`src/rtl/approx_mul8_rr_sched_pkg.sv`:
```
// Shared constants, operand/product types and the round-robin pick function
// for the approximate-multiplier scheduler.
package approx_mul_pkg;

    localparam int OPW    = 8;
    localparam int PW     = 16;
    localparam int LROWS  = 2;
    localparam int MAXREQ = 16;

    typedef logic [OPW-1:0] op_t;
    typedef logic [PW-1:0]  prod_t;

    // Unused requester slots must be zero in valid; the 4-bit index wraps mod 16,
    // which visits ptr+1 .. NREQ-1, the empty slots, then 0 .. ptr.
    function automatic logic [3:0] next_rr(input logic [3:0] ptr,
                                           input logic [MAXREQ-1:0] valid);
        logic [3:0] idx;
        logic [3:0] pick;
        logic       found;
        pick  = ptr;
        found = 1'b0;
        for (int k = 1; k <= MAXREQ; k++) begin
            idx = ptr + 4'(k);
            if (!found && valid[idx]) begin
                pick  = idx;
                found = 1'b1;
            end
        end
        return pick;
    endfunction

endpackage

```
`src/rtl/approx_mul8_rr_sched_if.sv`:
```
// Request/result bundle between the operand queues, the scheduler and the accumulate stage.
// APPROX_MUL_EXACT_BYPASS_EN adds the per-request exact-mode bit and its result flag.
interface approx_mul8_rr_sched_if #(
    parameter int NREQ = 4,
    parameter int IDW  = 2
);
    import approx_mul_pkg::*;

    logic [NREQ-1:0]     req_valid;
    logic [NREQ-1:0]     req_ready;
    logic [NREQ*OPW-1:0] req_x;
    logic [NREQ*OPW-1:0] req_y;
    logic                res_valid;
    logic                res_ready;
    prod_t               res_z;
    logic [IDW-1:0]      res_id;
`ifdef APPROX_MUL_EXACT_BYPASS_EN
    logic [NREQ-1:0]     req_exact;
    logic                res_exact;

    modport master (output req_valid, req_x, req_y, req_exact, res_ready,
                    input  req_ready, res_valid, res_z, res_id, res_exact);
    modport slave  (input  req_valid, req_x, req_y, req_exact, res_ready,
                    output req_ready, res_valid, res_z, res_id, res_exact);
`else
    modport master (output req_valid, req_x, req_y, res_ready,
                    input  req_ready, res_valid, res_z, res_id);
    modport slave  (input  req_valid, req_x, req_y, res_ready,
                    output req_ready, res_valid, res_z, res_id);
`endif

endinterface

```
`src/rtl/approx_mul8_rr_sched_l2.sv`:
```
// Combinational 8x8 unsigned approximate multiplier: the two low partial-product
// rows are compressed into three columns, their bits below column 6 are dropped.
module approx_mul8_l2
    import approx_mul_pkg::*;
(
    input  op_t   x,
    input  op_t   y,
    output prod_t z
);

    logic p0_5, p0_6, p0_7;
    logic p1_4, p1_5, p1_6, p1_7;
    logic [2:0] col_a;
    logic [2:0] col_b;

    assign p0_5 = y[5] & x[0];
    assign p0_6 = y[6] & x[0];
    assign p0_7 = y[7] & x[0];
    assign p1_4 = y[4] & x[1];
    assign p1_5 = y[5] & x[1];
    assign p1_6 = y[6] & x[1];
    assign p1_7 = y[7] & x[1];

    // Carry-like and sum-like vectors of the compressed rows, both anchored at column 6
    assign col_a = {p0_7 & p1_6, p0_5 & p1_5, p0_6 | p1_4};
    assign col_b = {p1_7, p0_7 ^ p1_6, p0_5 ^ p1_5};

    assign z = ((prod_t'(y) * prod_t'(x[OPW-1:LROWS])) << LROWS)
             + (prod_t'(col_a) << 6)
             + (prod_t'(col_b) << 6);

endmodule

```
`src/rtl/approx_mul8_rr_sched.sv`:
```
// Round-robin scheduler sharing one two-stage approximate multiplier among NREQ requesters.
// APPROX_MUL_EXACT_BYPASS_EN lets a request select the exact product instead.
module approx_mul8_rr_sched
    import approx_mul_pkg::*;
#(
    parameter int NREQ = 4,
    parameter int IDW  = 2
)(
    input logic                   clk,
    input logic                   rst_n,
    approx_mul8_rr_sched_if.slave bus
);

    logic           adv1, adv2, grant_any;
    logic [3:0]     gidx;
    logic [NREQ-1:0] ready;
    logic [IDW-1:0] ptr;
    op_t            x_sel, y_sel;

    logic           vld_p1;
    logic [IDW-1:0] id_p1;
    op_t            x_p1, y_p1;
    prod_t          approx_p1, prod_p1;

    logic           vld_p2;
    logic [IDW-1:0] id_p2;
    prod_t          z_p2;

    assign adv2      = !vld_p2 || bus.res_ready;
    assign adv1      = !vld_p1 || adv2;
    assign gidx      = next_rr(4'(ptr), 16'(bus.req_valid));
    assign grant_any = adv1 && (|bus.req_valid);

    always_comb begin
        ready = '0;
        for (int i = 0; i < NREQ; i++) begin
            ready[i] = grant_any && (gidx == 4'(i));
        end
    end

    assign bus.req_ready = ready;
    assign x_sel = bus.req_x[OPW*int'(gidx[IDW-1:0]) +: OPW];
    assign y_sel = bus.req_y[OPW*int'(gidx[IDW-1:0]) +: OPW];

    // Stage 1: operand capture
    always_ff @(posedge clk) begin
        if (grant_any) begin
            x_p1 <= x_sel;
            y_p1 <= y_sel;
        end
    end

    approx_mul8_l2 u_mul (
        .x (x_p1),
        .y (y_p1),
        .z (approx_p1)
    );

`ifdef APPROX_MUL_EXACT_BYPASS_EN
    logic exact_p1;
    logic exact_p2;

    always_ff @(posedge clk) begin
        if (grant_any) begin
            exact_p1 <= bus.req_exact[gidx[IDW-1:0]];
        end
    end

    always_ff @(posedge clk or negedge rst_n) begin
        if (!rst_n) begin
            exact_p2 <= 1'b0;
        end else if (adv2 && vld_p1) begin
            exact_p2 <= exact_p1;
        end
    end

    assign prod_p1       = exact_p1 ? prod_t'(x_p1) * prod_t'(y_p1) : approx_p1;
    assign bus.res_exact = exact_p2;
`else
    assign prod_p1 = approx_p1;
`endif

    // Stage 2: product register feeding the result port
    always_ff @(posedge clk or negedge rst_n) begin
        if (!rst_n) begin
            vld_p1 <= 1'b0;
            id_p1  <= '0;
            ptr    <= IDW'(NREQ - 1);
            vld_p2 <= 1'b0;
            id_p2  <= '0;
            z_p2   <= '0;
        end else begin
            if (adv1) begin
                vld_p1 <= grant_any;
                if (grant_any) begin
                    id_p1 <= gidx[IDW-1:0];
                    ptr   <= gidx[IDW-1:0];
                end
            end
            if (adv2) begin
                vld_p2 <= vld_p1;
                if (vld_p1) begin
                    z_p2  <= prod_p1;
                    id_p2 <= id_p1;
                end
            end
        end
    end

    assign bus.res_valid = vld_p2;
    assign bus.res_z     = z_p2;
    assign bus.res_id    = id_p2;

endmodule

```
`src/flat_wrapper.sv`:
```
// flat-port wrapper written by rule: the top's interface ports become plain ports
module approx_mul8_rr_sched_flat import approx_mul_pkg::*;
#(
    parameter int NREQ = 4,
    parameter int IDW  = 2
)
  (clk, rst_n, bus_req_valid, bus_req_x, bus_req_y, bus_res_ready, bus_req_ready, bus_res_valid, bus_res_z, bus_res_id);
  approx_mul8_rr_sched_if #(.NREQ(NREQ), .IDW(IDW)) bus_i ();
  input logic clk;
  input logic rst_n;
  input wire logic [$bits(bus_i.req_valid)-1:0] bus_req_valid;
  input wire logic [$bits(bus_i.req_x)-1:0] bus_req_x;
  input wire logic [$bits(bus_i.req_y)-1:0] bus_req_y;
  input wire logic [$bits(bus_i.res_ready)-1:0] bus_res_ready;
  output wire logic [$bits(bus_i.req_ready)-1:0] bus_req_ready;
  output wire logic [$bits(bus_i.res_valid)-1:0] bus_res_valid;
  output wire logic [$bits(bus_i.res_z)-1:0] bus_res_z;
  output wire logic [$bits(bus_i.res_id)-1:0] bus_res_id;
  assign bus_i.req_valid = bus_req_valid;
  assign bus_i.req_x = bus_req_x;
  assign bus_i.req_y = bus_req_y;
  assign bus_i.res_ready = bus_res_ready;
  assign bus_req_ready = bus_i.req_ready;
  assign bus_res_valid = bus_i.res_valid;
  assign bus_res_z = bus_i.res_z;
  assign bus_res_id = bus_i.res_id;
  approx_mul8_rr_sched #(.NREQ(NREQ), .IDW(IDW)) u_core (.clk(clk), .rst_n(rst_n), .bus(bus_i));
endmodule
```
`config.mk`:
```
export PLATFORM = asap7
export DESIGN_NAME = approx_mul8_rr_sched_flat
export DESIGN_NICKNAME = d
export VERILOG_FILES = /design/src/rtl/approx_mul8_rr_sched_pkg.sv /design/src/rtl/approx_mul8_rr_sched_if.sv /design/src/rtl/approx_mul8_rr_sched_l2.sv /design/src/rtl/approx_mul8_rr_sched.sv /design/src/flat_wrapper.sv
export SDC_FILE = /design/constraint.sdc
export NUM_CORES = 1
export LEC_CHECK = 0
export ABC_AREA = 1
export BUFFER_PORTS_ARGS = -buffer_cell BUFx2_ASAP7_75t_R
export CAP_MARGIN = 20
export CORE_MARGIN = 0.75
export CORE_UTILIZATION = 62
export CORNER = TC
export DETAILED_ROUTE_END_ITERATION = 7
export GPL_TIMING_DRIVEN = 0
export HOLD_SLACK_MARGIN = 6.0
export PLACE_DENSITY = 0.88
export SLEW_MARGIN = 0
export SYNTH_ARGS = -nofsm -noshare
export SYNTH_HDL_FRONTEND = slang
export SYNTH_SLANG_ARGS = --single-unit
```
`constraint.sdc`:
```
# times in ps, capacitances in fF
create_clock -name clk -period 1260 [get_ports clk]
set_input_delay 189 -clock clk [delete_from_list [all_inputs] [get_ports clk]]
set_output_delay 189 -clock clk [all_outputs]
set_load 3 [all_outputs]
```
## Yosys cells after proc, flatten, opt, wreduce, memory -nomap -nowiden

Index checks and enable logic that the tools add are counted.

| operators by class | value |
|---|---|
| magnitude comparators | 16 |
| mux-type cells | 63 |
| multiply operators | 1 |
| $add $sub $neg | 17 |
| equal/unequal tests | 3 |
| shift operators | 2 |
| reduce and logical (&&, ||, !) cells | 43 |
| bitwise logic cells | 12 |

Operators by type and width:

| operator | number |
|---|---|
| 4-bit by 5-bit < comparator with 1-bit output, second input constant | 15 |
| 4-bit 2-to-1 mux | 16 |
| 32-bit by 6-bit variable part select with 8-bit output | 2 |
| 1-bit binary-select mux with 4-bit select | 15 |
| 16-bit by 9-bit adder with 16-bit output | 2 |
| 1-bit 2-to-1 mux | 31 |
| 1-bit logical AND | 20 |
| 1-bit zero test | 17 |
| 2-bit by 3-bit adder with 4-bit output, second input constant | 4 |
| 2-bit by 4-bit adder with 4-bit output, second input constant | 4 |
| 8-bit by 6-bit multiplier with 14-bit output | 1 |
| 1-bit bitwise AND | 9 |
| 3-bit by 3-bit adder with 4-bit output, second input constant | 2 |
| 4-bit by 2-bit == test with 1-bit output, second input constant | 2 |
| 2-bit by 2-bit adder with 3-bit output, second input constant | 2 |
| 2-bit by 5-bit < comparator with 1-bit output, second input constant | 1 |
| 3-bit by 1-bit adder with 4-bit output, second input constant | 1 |
| 3-bit by 2-bit adder with 4-bit output, second input constant | 1 |
| 4-bit by 1-bit == test with 1-bit output, second input constant | 1 |
| 4-bit zero test | 1 |
| 2-bit AND reduction | 2 |
| 4-bit OR reduction | 1 |
| 2-bit by 1-bit adder with 3-bit output, second input constant | 1 |
| 1-bit binary-select mux with 2-bit select | 1 |
| 3 further kinds | 5 |

| storage, ports and cells | value |
|---|---|
| register bits after elaboration | 40 |
| output and inout port bits | 23 |
| bits of input ports | 71 |
| word-level logic and storage cells | 165 |

## Logic depth before layout (Yosys ltp)

Gate-level depths: netlist (run 1).

| logic depth | value |
|---|---|
| word-level depth | 51 |
| mapped depth | 24 |
| gate-level depth less buffers | 23 |

## Cells and area by module

Synthesis (run 1) repeated with hierarchy kept, for this count alone.

| unflattened totals | value |
|---|---|
| cells, all modules | 721 |
| area total of the unflattened synthesis | 81.983 um2 |

Modules (own cells, without submodules):

| module | area each (um2) | cells an instance | instances | seq. area each (um2) |
|---|---|---|---|---|
| approx_mul8_rr_sched | 47.575 | 393 | 1 | 13.764 |
| approx_mul8_l2 | 34.409 | 328 | 1 | 0.000 |

## Worst setup path after synthesis (run 1)

No wires, ideal clock.

| timing path | value |
|---|---|
| path type | reg-to-reg |
| start | reg u_core.x_p1[6] |
| end | reg u_core.z_p2[14] (netlist: u_core.bus.res_z[14]) |
| clock period less this slack | 705.0 ps |
| data required time | 1235.9 ps |
| setup time | 24.1 ps |
| data arrival time | 680.9 ps |
| buffers on the path | 1 |
| stages on the path, launching flop included | 23 |
| slack | 555.0 ps |
| path through | DFFHQNx1 > BUFx2 > NOR2x1 > XOR2x2 > XOR2x2 > FAx1 > INVx1 > FAx1 > INVx1 > FAx1 > INVx1 > FAx1 > NOR2x1 > FAx1 > INVx1 > FAx1 > NOR2x1 > INVx1 > AOI21x1 > NAND2x1 > AOI21x1 > XOR2x2 > AOI21x1 |

| on the way | value |
|---|---|
| cells in the longest elaborated chain, start to end | 3 |

Ends and longest elaborated chain:

| item | line | text |
|---|---|---|
| start, declared | approx_mul8_rr_sched.sv:22 | `op_t x_p1, y_p1;` |
| start signal, assigned | approx_mul8_rr_sched.sv:48 | `x_p1 <= x_sel;` |
| 8-bit by 6-bit multiplier with 14-bit output | approx_mul8_rr_sched_l2.sv:28 | `assign z = ((prod_t'(y) * prod_t'(x[OPW-1:LROWS])) << LROWS)` |
| 16-bit by 9-bit adder with 16-bit output | approx_mul8_rr_sched_l2.sv:29 | `+ (prod_t'(col_a) << 6)` |
| 16-bit by 9-bit adder with 16-bit output | approx_mul8_rr_sched_l2.sv:30 | `+ (prod_t'(col_b) << 6);` |
| end signal, assigned | approx_mul8_rr_sched.sv:103 | `z_p2 <= prod_p1;` |
| end, declared | approx_mul8_rr_sched.sv:27 | `prod_t z_p2;` |

Every way passes these cells.
A chain may end at the register's enable or synchronous reset.

## Worst setup path after layout (run 1)

Same ends and word-level chain as after synthesis.

==> impl_results.md, run 1 <==
- Synthesis-to-layout area growth: 15.43%
- Outcome: complete, no violations
- Final #Nets: between 800 and 900
- Post-synthesis register bit count: 38
- Final Hold Fails: 0
- Worst Hold Class: flip-flop to flip-flop
- Core Footprint: roughly 110 um2
- Grt ovf: 0
- Via Count: 4961
- Most common cell after layout, fill and taps aside: INVx1
- Relative slew slack: a little under half
- WP data arrival: around 790 ps
- CP endpoint kind: flip-flop
- Worst setup SP type: flip-flop
- Filler cells: between 500 and 600
- Setup TNS: 0 ps
- Total die area: between 100 and 150 um2
- GRT M4 Usage: approximately 3.3%
- Max clock buf depth: 2
- Worst path depth: 22
- CP Class: flip-flop to flip-flop
- Number of primary I/O pins: 94
- Path depth of the worst reg2reg path: 22
- Port Buf Inserts: 91
- Final worst slack: 501.8 ps
- Fin. max-slew vios: 0
- Seq/Total Area, Yosys: roughly a fifth
- Routed WL per cell: around 1.5 um
- Routing usage on M2: 24.74%
- Post-Syn Instances: 615
- Multi-input gate area: approximately 46 um2
- Layout cell share with drive strength beyond 1: a little over 30%
- GPL Wtd Cong: around 0.6
- Initial DRC Count: 45
- Flip-flop and latch area: around 13 um2
- Hold endpoint: u_core.bus.res_z[10]
- Post-route minimum period: ~760 ps
- Starting density of the core: between 60% and 70%
- Capturing point of the worst reg2reg path: u_core.bus.res_z[14]
- CP Buf/Inv Count: 6
- Initial DRT Pass Iterations: 4
- Biggest cell delay along the critical path: between 70 and 80 ps
- GR peak layer: M3
- Level count of the clock H-tree: 2
- Peak Freq: roughly 1300 MHz
- Mapped Area: between 60 and 70 um2
- RR Startpoint: u_core.x_p1[6]
- Mean post-synth cell area: 0.1096 um2
- Gr usage total: 11.68%
- Clk sinks: 38
- Cell row count: 38
- Period utilisation layout: between 60% and 70%
- Setup Skew: between 5 and 6 ps
- CTS root buffer: BUFx2
- Pin count of the biggest net entering global routing: 23
- Post-detail-place hpwl: ~1.1 mm
- Detailed-route DRC error count: 0
- Reg2Reg Setup Slack: around 500 ps
- Synth unique cells: 33
- Hold Slack: between 50 and 60 ps
- Setup bufs post-CTS: 0
- Unrepaired setup endpoints after global routing: no
- Global-route wire length before repair: between 2 and 2.5 mm
- Setup violations, final: 0
- WL final: 1.246 mm
- Req. time, crit path: between 1000 and 1500 ps
- Vias/cell: 6.110
- Max-Cap Viols: 0
- Ys Warns: 1
- Design Area, Final: slightly below 80 um2
- GR Layer Usage M3: between 20% and 30%
- Post-DRT Antenna Nets: 0
- Hold path start: u_core.bus.res_z[10]
- CTS Hold Bufs: 0
- Slew of the pin with the lowest slew margin: ~170 ps
- Crit path max-delay family: adder cells
- Die height: ~12 um
- Die width: about 12 um
- Critical-path cell list: BUFx2, NOR2x1, XOR2x2, XOR2x2, FAx1, INVx1, FAx1, INVx1, FAx1, INVx1, FAx1, NOR2x1, FAx1, INVx1, FAx1, NOR2x1, INVx1, AOI21x1, NAND2x1, AOI21x1, XOR2x2, AOI21x1
- Number of global-route vias before repair: 5139
- Placement Setup Slack: 505.4 ps
- Cell mode on critical path: FAx1
- TritonCTS clock tree: built
- Most frequent cells in the layout: INVx1 (123), BUFx2 (122), NOR2x1 (108), OAI21x1 (81), AND2x2 (46)
- Inserted Clock Buffers: 5
- Clock transition at path regs: between 30 and 40 ps
- Clk Latency, worst-skew pair: between 50 and 60 ps
- Antenna diodes: 0
- CP max-delay cell: FAx1
- CP Max Fanout: 10
- Placed Area: 77.19 um2
- WHS Path Cells: 1
- Post-CTS sizing: 0
## worst reg2reg max path, stage delays in order (launching register included)
cell and delay, ps:
DFFHQNx1 55, BUFx2 39, NOR2x1 27, XOR2x2 33, XOR2x2 36, FAx1 36, INVx1 19, FAx1 72
INVx1 28, FAx1 61, INVx1 19, FAx1 64, NOR2x1 26, FAx1 25, INVx1 18, FAx1 31
NOR2x1 31, INVx1 18, AOI21x1 15, NAND2x1 22, AOI21x1 18, XOR2x2 33, AOI21x1 12
## sequential cells by signal, indices dropped and copies added (netlist names)
| signal | cells |
|---|---|
| u_core.vld_p1 | 1 |
| u_core.y_p1 | 8 |
| u_core.bus.res_valid | 1 |
| u_core.ptr | 2 |
| u_core.bus.res_z | 14 |
| u_core.id_p1 | 2 |
| u_core.x_p1 | 8 |
| u_core.bus.res_id | 2 |
## worst max path at each step
| stage | to | start | slack [ps] |
|---|---|---|---|
| 3_5_place_dp | u_core.bus.res_z[14] | u_core.x_p1[6] | 505 |
| 3_3_place_gp | u_core.bus.res_z[14] | u_core.x_p1[6] | 521 |
| 5_1_grt | u_core.bus.res_z[14] | u_core.x_p1[6] | 459 |
| 2_1_floorplan | u_core.bus.res_z[14] | u_core.x_p1[6] | 555 |
| 6_report | u_core.bus.res_z[14] | u_core.x_p1[6] | 502 |
| 4_1_cts | u_core.bus.res_z[14] | u_core.x_p1[6] | 501 |
## layer usage
metal,routed length (um),up-vias,part of all wire (%)
M1,-,2014,-
M5,33,0,2.6
M2,423,2616,34
M3,655,290,53
M4,133,41,11
M6,0,0,0
M7,0,-,0
## per-stage QoR
step / utilization (%) / instances
6_report: 73.11 / 812
5_1_grt: 73.11 / 812
4_1_cts: 73.11 / 812
3_5_place_dp: 72.56 / 804
3_3_place_gp: 72.56 / 804
2_1_floorplan: - / 637
## cell type report
class,count,area share (%)
clock inverters,1,0.09374
flip-flops and latches,38,16.72
clock buffers,7,0.6562
plain buffers,33,3.712
inverters,127,7.218
repair buffers,91,8.530
well taps,76,2.850
tie cells,24,1.350
multi-input cells,415,58.87
## logic make-up (layout without fill, tap and decap cells)
logic type / Yosys count / after routing / share of synthesized area (%)
adder cells (fa/ha/maj): 29 / 29 / 8.570
AO/OA/AOI/OAI: 135 / 135 / 22.40
XOR/XNOR: 35 / 35 / 8.332
flip-flops: 38 / 38 / 19.30
AND/OR/NAND/NOR: 216 / 216 / 28.65
buffers and inverters: 160 / 259 / 12.62
other: 2 / 24 / 0.1298
## synthesized netlist by cell type
cell type,count,share of area (%)
OA21x2,3,0.45
AND2x2,46,6.0
FAx1,27,8.2
OR3x1,2,0.26
BUFx3,2,0.26
AOI21x1,17,2.9
INVx2,4,0.35
BUFx6f,5,1.1
OAI22x1,1,0.22
MAJx2,2,0.39
DFFASRHQNx1,22,12
INVx1,123,8.0
AND3x1,7,0.91
NOR3x1,1,0.24
NOR2x1,108,14
AO32x1,3,0.52
NAND2x1,42,5.5
TIEHIx1,1,0.065
OA211x2,2,0.35
TIELOx1,1,0.065
AND4x1,1,0.15
XNOR2x2,6,1.4
BUFx2,24,2.6
BUFx4f,2,0.35
XOR2x2,29,6.9
AO21x1,25,3.2
AND5x1,1,0.17
DFFHQNx1,16,6.9
AO22x1,2,0.39
NAND3x1,4,0.95
OR2x2,4,0.52
AOI211x1,1,0.26
OAI21x1,81,14
Power of run 1 is not shown: default switching activity piles up to over one toggle a cycle in this logic, so the estimate is an artifact.
==> run 2: changes to the inputs <==
Settings changed: CORE_UTILIZATION 62 to 58, PLACE_DENSITY 0.88 to 0.83.
Clock period 1260 ps to 700 ps, I/O delays scaled along.
==> run 2 against run 1 <==
Net effect: cell area is 3.9% higher; core utilization shrank 1.7 points; count of clock-buffer cells in the layout is 2 lower; global-route usage shrank 0.86 points; critical endpoint is now u_core.bus.res_z[13]; sequential share of layout area is 0.62 points lower; via count up 2.2%; non-clock buffer count is 23 higher; first-iteration DRC count rose by 71%; the run now ends with setup timing unresolved; cell count grew 3.1%.
==> impl_results.md, run 2 (same netlist as run 1, synthesis figures left out) <==
- Outcome: complete, but fails checks
- Failing checks: setup timing
- Fin. max-slew vios: 0
- Pin count of the biggest net entering global routing: 23
- CP Max Fanout: 3
- Reg2Reg Setup Slack: -0.3 ps
- Final worst slack: -0.2737 ps
- WP data arrival: around 740 ps
- Post-DRT Antenna Nets: 0
- Max-Cap Viols: 0
- Final #Nets: 856
- M2 WL: about 450 um
- Initial DRC Count: 77
- RR Startpoint: u_core.y_p1[1]
- Number of primary I/O pins: between 90 and 100
- Period utilisation layout: 100.0%
- Cell row count: 39
- Setup Skew: roughly 3.2 ps
- Slew of the pin with the lowest slew margin: 99.83 ps
- Starting density of the core: 59.54%
- CP max-delay cell: DFFHQNx1
- Cell mode on critical path: FAx1
- Antenna diodes: 0
- Critical path launch point: u_core.y_p1[1]
- Peak Freq: 1428 MHz
- Initial DRT Pass Iterations: 4
- CTS root buffer: BUFx4
- Clock transition at path regs: roughly 24 ps
- Total die area: about 150 um2
- Setup violations, final: 1
- WL final: between 1 and 1.5 mm
- Max clock buf depth: 2
- Routed WL per cell: between 1.5 and 2 um
- GPL Wtd Cong: 0.5774
- CP endpoint kind: flip-flop
- Placement Setup Slack: -52.83 ps
- Port Buf Inserts: 91
- Clk sinks: 38
- Crit path to: u_core.bus.res_z[13]
- Critical-path cell list: BUFx3, NOR2x2, XOR2x2, XOR2x2, FAx1, INVx1, FAx1, INVx1, FAx1, INVx1, FAx1, BUFx3, NOR2x2, FAx1, INVx1, FAx1, NOR2x1, INVx1, AOI21x1, NAND2x1, BUFx3, XOR2x2, AOI21x1
- CP Class: flip-flop to flip-flop
- Core Footprint: about 110 um2
- Synthesis-to-layout area growth: 19.91%
- Post-detail-place hpwl: approximately 1.1 mm
- Detailed-route DRC error count: 0
- Worst setup SP type: flip-flop
- Final Hold Fails: 0
- Number of global-route vias before repair: about 5000
- Die height: roughly 12 um
- Die width: 12.28 um
- CTS Hold Bufs: 0
- Layout cell share with drive strength beyond 1: between 30% and 40%
- Gr usage total: between 10 and 15%
- Path depth of the worst reg2reg path: 23
- WL M4: about 150 um
- Req. time, crit path: between 700 and 800 ps
- Most common cell after layout, fill and taps aside: INVx1
- Unrepaired setup endpoints after global routing: yes
- Via Count: between 5000 and 6000
- Grt ovf: 0
- Inserted Clock Buffers: 5
- Post-route minimum period: 700.3 ps
- Vias/cell: around 6
- Clk Latency, worst-skew pair: about 57 ps
- Most frequent cells in the layout: INVx1 (121), BUFx2 (106), NOR2x1 (104), OAI21x1 (81), AND2x2 (46)
- Relative slew slack: 68.80%
- Global-route wire length before repair: about 2.2 mm
- Max FFs per register: 14
- Capturing point of the worst reg2reg path: u_core.bus.res_z[13]
- TritonCTS clock tree: built
- Level count of the clock H-tree: 2
- Routed wl M3: ~670 um
- Biggest cell delay along the critical path: roughly 69 ps
- Worst Hold Class: primary input to asynchronous set/reset pin
run 2: worst max-delay path, delay by kind of cell (launching register included):
| family | cells | cell delay (ps) |
|---|---|---|
| AO/OA/AOI/OAI | 2 | 25 |
| XOR/XNOR | 3 | 92 |
| adder cells (fa/ha/maj) | 6 | 249 |
| buffers and inverters | 8 | 177 |
| flip-flops | 1 | 69 |
| AND/OR/NAND/NOR | 4 | 68 |
run 2: how the worst min path moves through the flow:
stage | startpoint | cells past startpoint | slack (ps) | end
2_1_floorplan | u_core.bus.res_z[10] | 1 | 55 | u_core.bus.res_z[10]
3_3_place_gp | u_core.bus.res_z[10] | 1 | 56 | u_core.bus.res_z[10]
3_5_place_dp | u_core.bus.res_z[10] | 1 | 57 | u_core.bus.res_z[10]
4_1_cts | u_core.bus.res_z[10] | 1 | 56 | u_core.bus.res_z[10]
5_1_grt | bus_res_ready | 2 | 55 | u_core.bus.res_valid
6_report | rst_n | 1 | 56 | u_core.bus.res_z[15]
run 2: per-stage QoR:
step | std cells | hold WS [ps] | TNS [ps] | area [um2] | utilization, %
after floorplan | 637 | 54.75 | 0 | 68.34 | -
after global placement | 806 | 56.50 | -69.14 | 77.24 | 68.26
after detailed placement | 806 | 56.96 | -126.8 | 77.24 | 68.26
after CTS | 825 | 55.95 | 0 | 79.17 | 69.97
after global routing | 837 | 54.78 | -72.68 | 80.79 | 71.40
final | 837 | 55.59 | -0.2737 | 80.79 | 71.40
run 2: per-layer routing:
layer	global-route usage [%]	vias to the layer above	share of wire, %
M7	0	-	0
M4	4.097	35	12
M1	-	2059	-
M6	0	0	0
M2	23.46	2665	35
M3	23.56	311	52
M5	1.267	0	1.5
run 2: final cells by class:
type                            instances  area (um2)
Inverter                              127       5.642
Clock buffer                            5      0.5103
Fill cell                             579       32.37
Clock inverter                          3      0.2479
Timing Repair Buffer                  114       8.704
Multi-Input combinational cell        415       46.01
Sequential cell                        38       13.01
Tie cell                               24       1.050
Tap cell                               78       2.274
Buffer                                 33       3.339
run 2: what timing repair did:
action	CTS	global route
resized for setup	7	17
setup endpoints to repair	4	4
pin swaps	6	14
setup buffers	11	12
Power of run 2 is left out for the same reason.
==> run 3: changes to the inputs <==
Settings changed: CELL_PAD_IN_SITES_DETAIL_PLACEMENT set to 1, CELL_PAD_IN_SITES_GLOBAL_PLACEMENT set to 1, CORE_UTILIZATION 58 to 37, PLACE_DENSITY 0.83 to not set, PLACE_DENSITY_LB_ADDON set to 0.1.
==> run 3 against run 2 <==
Net effect: sequential share of layout area barely moved; cell count rose by 1.7%; the flow now finishes without violations; via count fell by 1.8%; worst hold slack improved by 1.4 ps; register-to-register slack improved by 5 ps; core utilization fell by 26 points; largest cell class unchanged.
==> impl_results.md, run 3 (same netlist as run 1, synthesis figures left out) <==
- Most frequent cells in the layout: INVx1 (121), NOR2x1 (106), BUFx2 (104), OAI21x1 (81), AND2x2 (46)
- Routed WL per cell: roughly 1.7 um
- Setup violations, final: 0
- Biggest cell delay along the critical path: 77 ps
- Period utilisation layout: 99.32%
- Die height: roughly 15 um
- Post-route minimum period: 695.2 ps
- Starting density of the core: 37.87%
- Via Count: approximately 5000
- Outcome: complete, no violations
- WL final: about 1.5 mm
- Clk Latency, worst-skew pair: between 50 and 60 ps
- Routed wl M3: between 700 and 800 um
- Critical-path cell list: NOR2x1, XOR2x2, XOR2x2, FAx1, INVx1, FAx1, INVx1, FAx1, INVx1, FAx1, NOR2x1, FAx1, INVx1, FAx1, NOR2x1, INVx1, AOI21x1, NAND2x1, BUFx3, XOR2x2, AOI21x1
- Clk sinks: 38
- Port Buf Inserts: 91
- Synthesis-to-layout area growth: 20.19%
- Crit path max-delay family: adder cells
- Vias/cell: 5.853
- M2 WL: between 500 and 600 um
- Fin. max-slew vios: 0
- TritonCTS clock tree: built
- Initial DRC Count: 40
- CTS root buffer: BUFx4
- Post-DRT Antenna Nets: 0
- Gr usage total: roughly 8.3%
- Total die area: ~220 um2
- CP endpoint kind: flip-flop
- Detailed-route DRC error count: 0
- Max-Cap Viols: 0
- Peak Freq: around 1400 MHz
- Final #Nets: 851
- Cell row count: between 40 and 50
- Layout cell share with drive strength beyond 1: between 30 and 40%
- Relative slew slack: a little over half
- Cell mode on critical path: FAx1
- Max FFs per register: 14
- Slew of the pin with the lowest slew margin: 145.5 ps
- Inserted Clock Buffers: 5
- Most common cell after layout, fill and taps aside: INVx1
- Number of global-route vias before repair: approximately 5300
- Initial DRT Pass Iterations: 2
- Max clock buf depth: 2
- CP Class: flip-flop to flip-flop
- Setup TNS: 0 ps
- Pin count of the biggest net entering global routing: 23
- Setup Skew: 3.717 ps
- Worst setup SP type: flip-flop
- Number of primary I/O pins: 94
- Global-route wire length before repair: roughly 2.4 mm
- Level count of the clock H-tree: 2
- Unrepaired setup endpoints after global routing: yes
- Core Footprint: about 180 um2
- Final Hold Fails: 0
- CP Max Fanout: 5
- GPL Wtd Cong: roughly 0.52
- CP max-delay cell: DFFHQNx2
- Post-detail-place hpwl: 1.275 mm
- CP Buf/Inv Count: 6
- Worst Hold Class: primary input to flip-flop
- Clock transition at path regs: between 20 and 25 ps
- Req. time, crit path: between 700 and 800 ps
- Antenna diodes: 0
- WP data arrival: about 730 ps
- Die width: around 15 um
- WL M4: roughly 76 um
- Grt ovf: 0
-- run 3: through the flow --
step | area, um2 | hold slack (ps) | utilization, % | worst slack [ps] | cells
detailed placement | 77.83 | 57.71 | 43.75 | -70.82 | 826
CTS | 80.26 | 55.51 | 45.12 | -4.684 | 846
floorplan | 68.34 | 54.75 | - | 0.4531 | 637
global placement | 77.83 | 57.45 | 43.75 | -63.23 | 826
global route | 80.98 | 55.07 | 45.52 | -36.25 | 851
finish | 80.98 | 56.94 | 45.52 | 4.773 | 851
-- run 3: worst reg2reg max path, delay by kind of cell, from the launching register on --
| family | cells | stage delay [ps] |
|---|---|---|
| simple gates | 4 | 94 |
| fa+ha+maj | 6 | 268 |
| buf+inv | 6 | 120 |
| flops | 1 | 77 |
| xor+xnor | 3 | 94 |
| compound gates | 2 | 26 |
-- run 3: metal layers --
metal | vias to the layer above | share of wire (%) | GRT usage [%]
M1 | 2047 | - | -
M2 | 2723 | 40 | 18.19
M3 | 159 | 52 | 17.81
M4 | 52 | 5.2 | 1.842
M5 | 0 | 2.8 | 2.013
M6 | 0 | 0 | 0
M7 | - | 0 | 0
-- run 3: final timing paths --
path	startpoint	to	cells past startpoint	slack (ps)
max reg2reg	u_core.y_p1[1]	u_core.bus.res_z[13]	21	5
max in group asynchronous	rst_n	u_core.ptr[1]	1	586
max	u_core.y_p1[1]	u_core.bus.res_z[13]	21	5
min in group asynchronous	rst_n	u_core.bus.res_z[13]	1	57
min	bus_res_ready	u_core.bus.res_valid	2	57
min reg2reg	u_core.bus.res_z[10]	u_core.bus.res_z[10]	1	57
-- run 3: final cells by class --
| type | count | area [um2] |
|---|---|---|
| tap | 98 | 2.858 |
| clock buffer | 6 | 0.6853 |
| clock inverter | 1 | 0.07290 |
| multi-input combinational | 415 | 45.90 |
| inverter | 127 | 5.642 |
| buffer | 33 | 3.543 |
| fill | 1307 | 96.91 |
| sequential | 38 | 13.02 |
| tie | 24 | 1.050 |
| timing repair buffer | 109 | 8.209 |
-- run 3: repair_timing --
item	in CTS	in global routing
pin swaps	11	12
setup endpoints to repair	6	5
hold buffers	0	0
setup buffers	13	5
resized for setup	23	7
cloned	0	0
Power of run 3 is left out for the same reason.
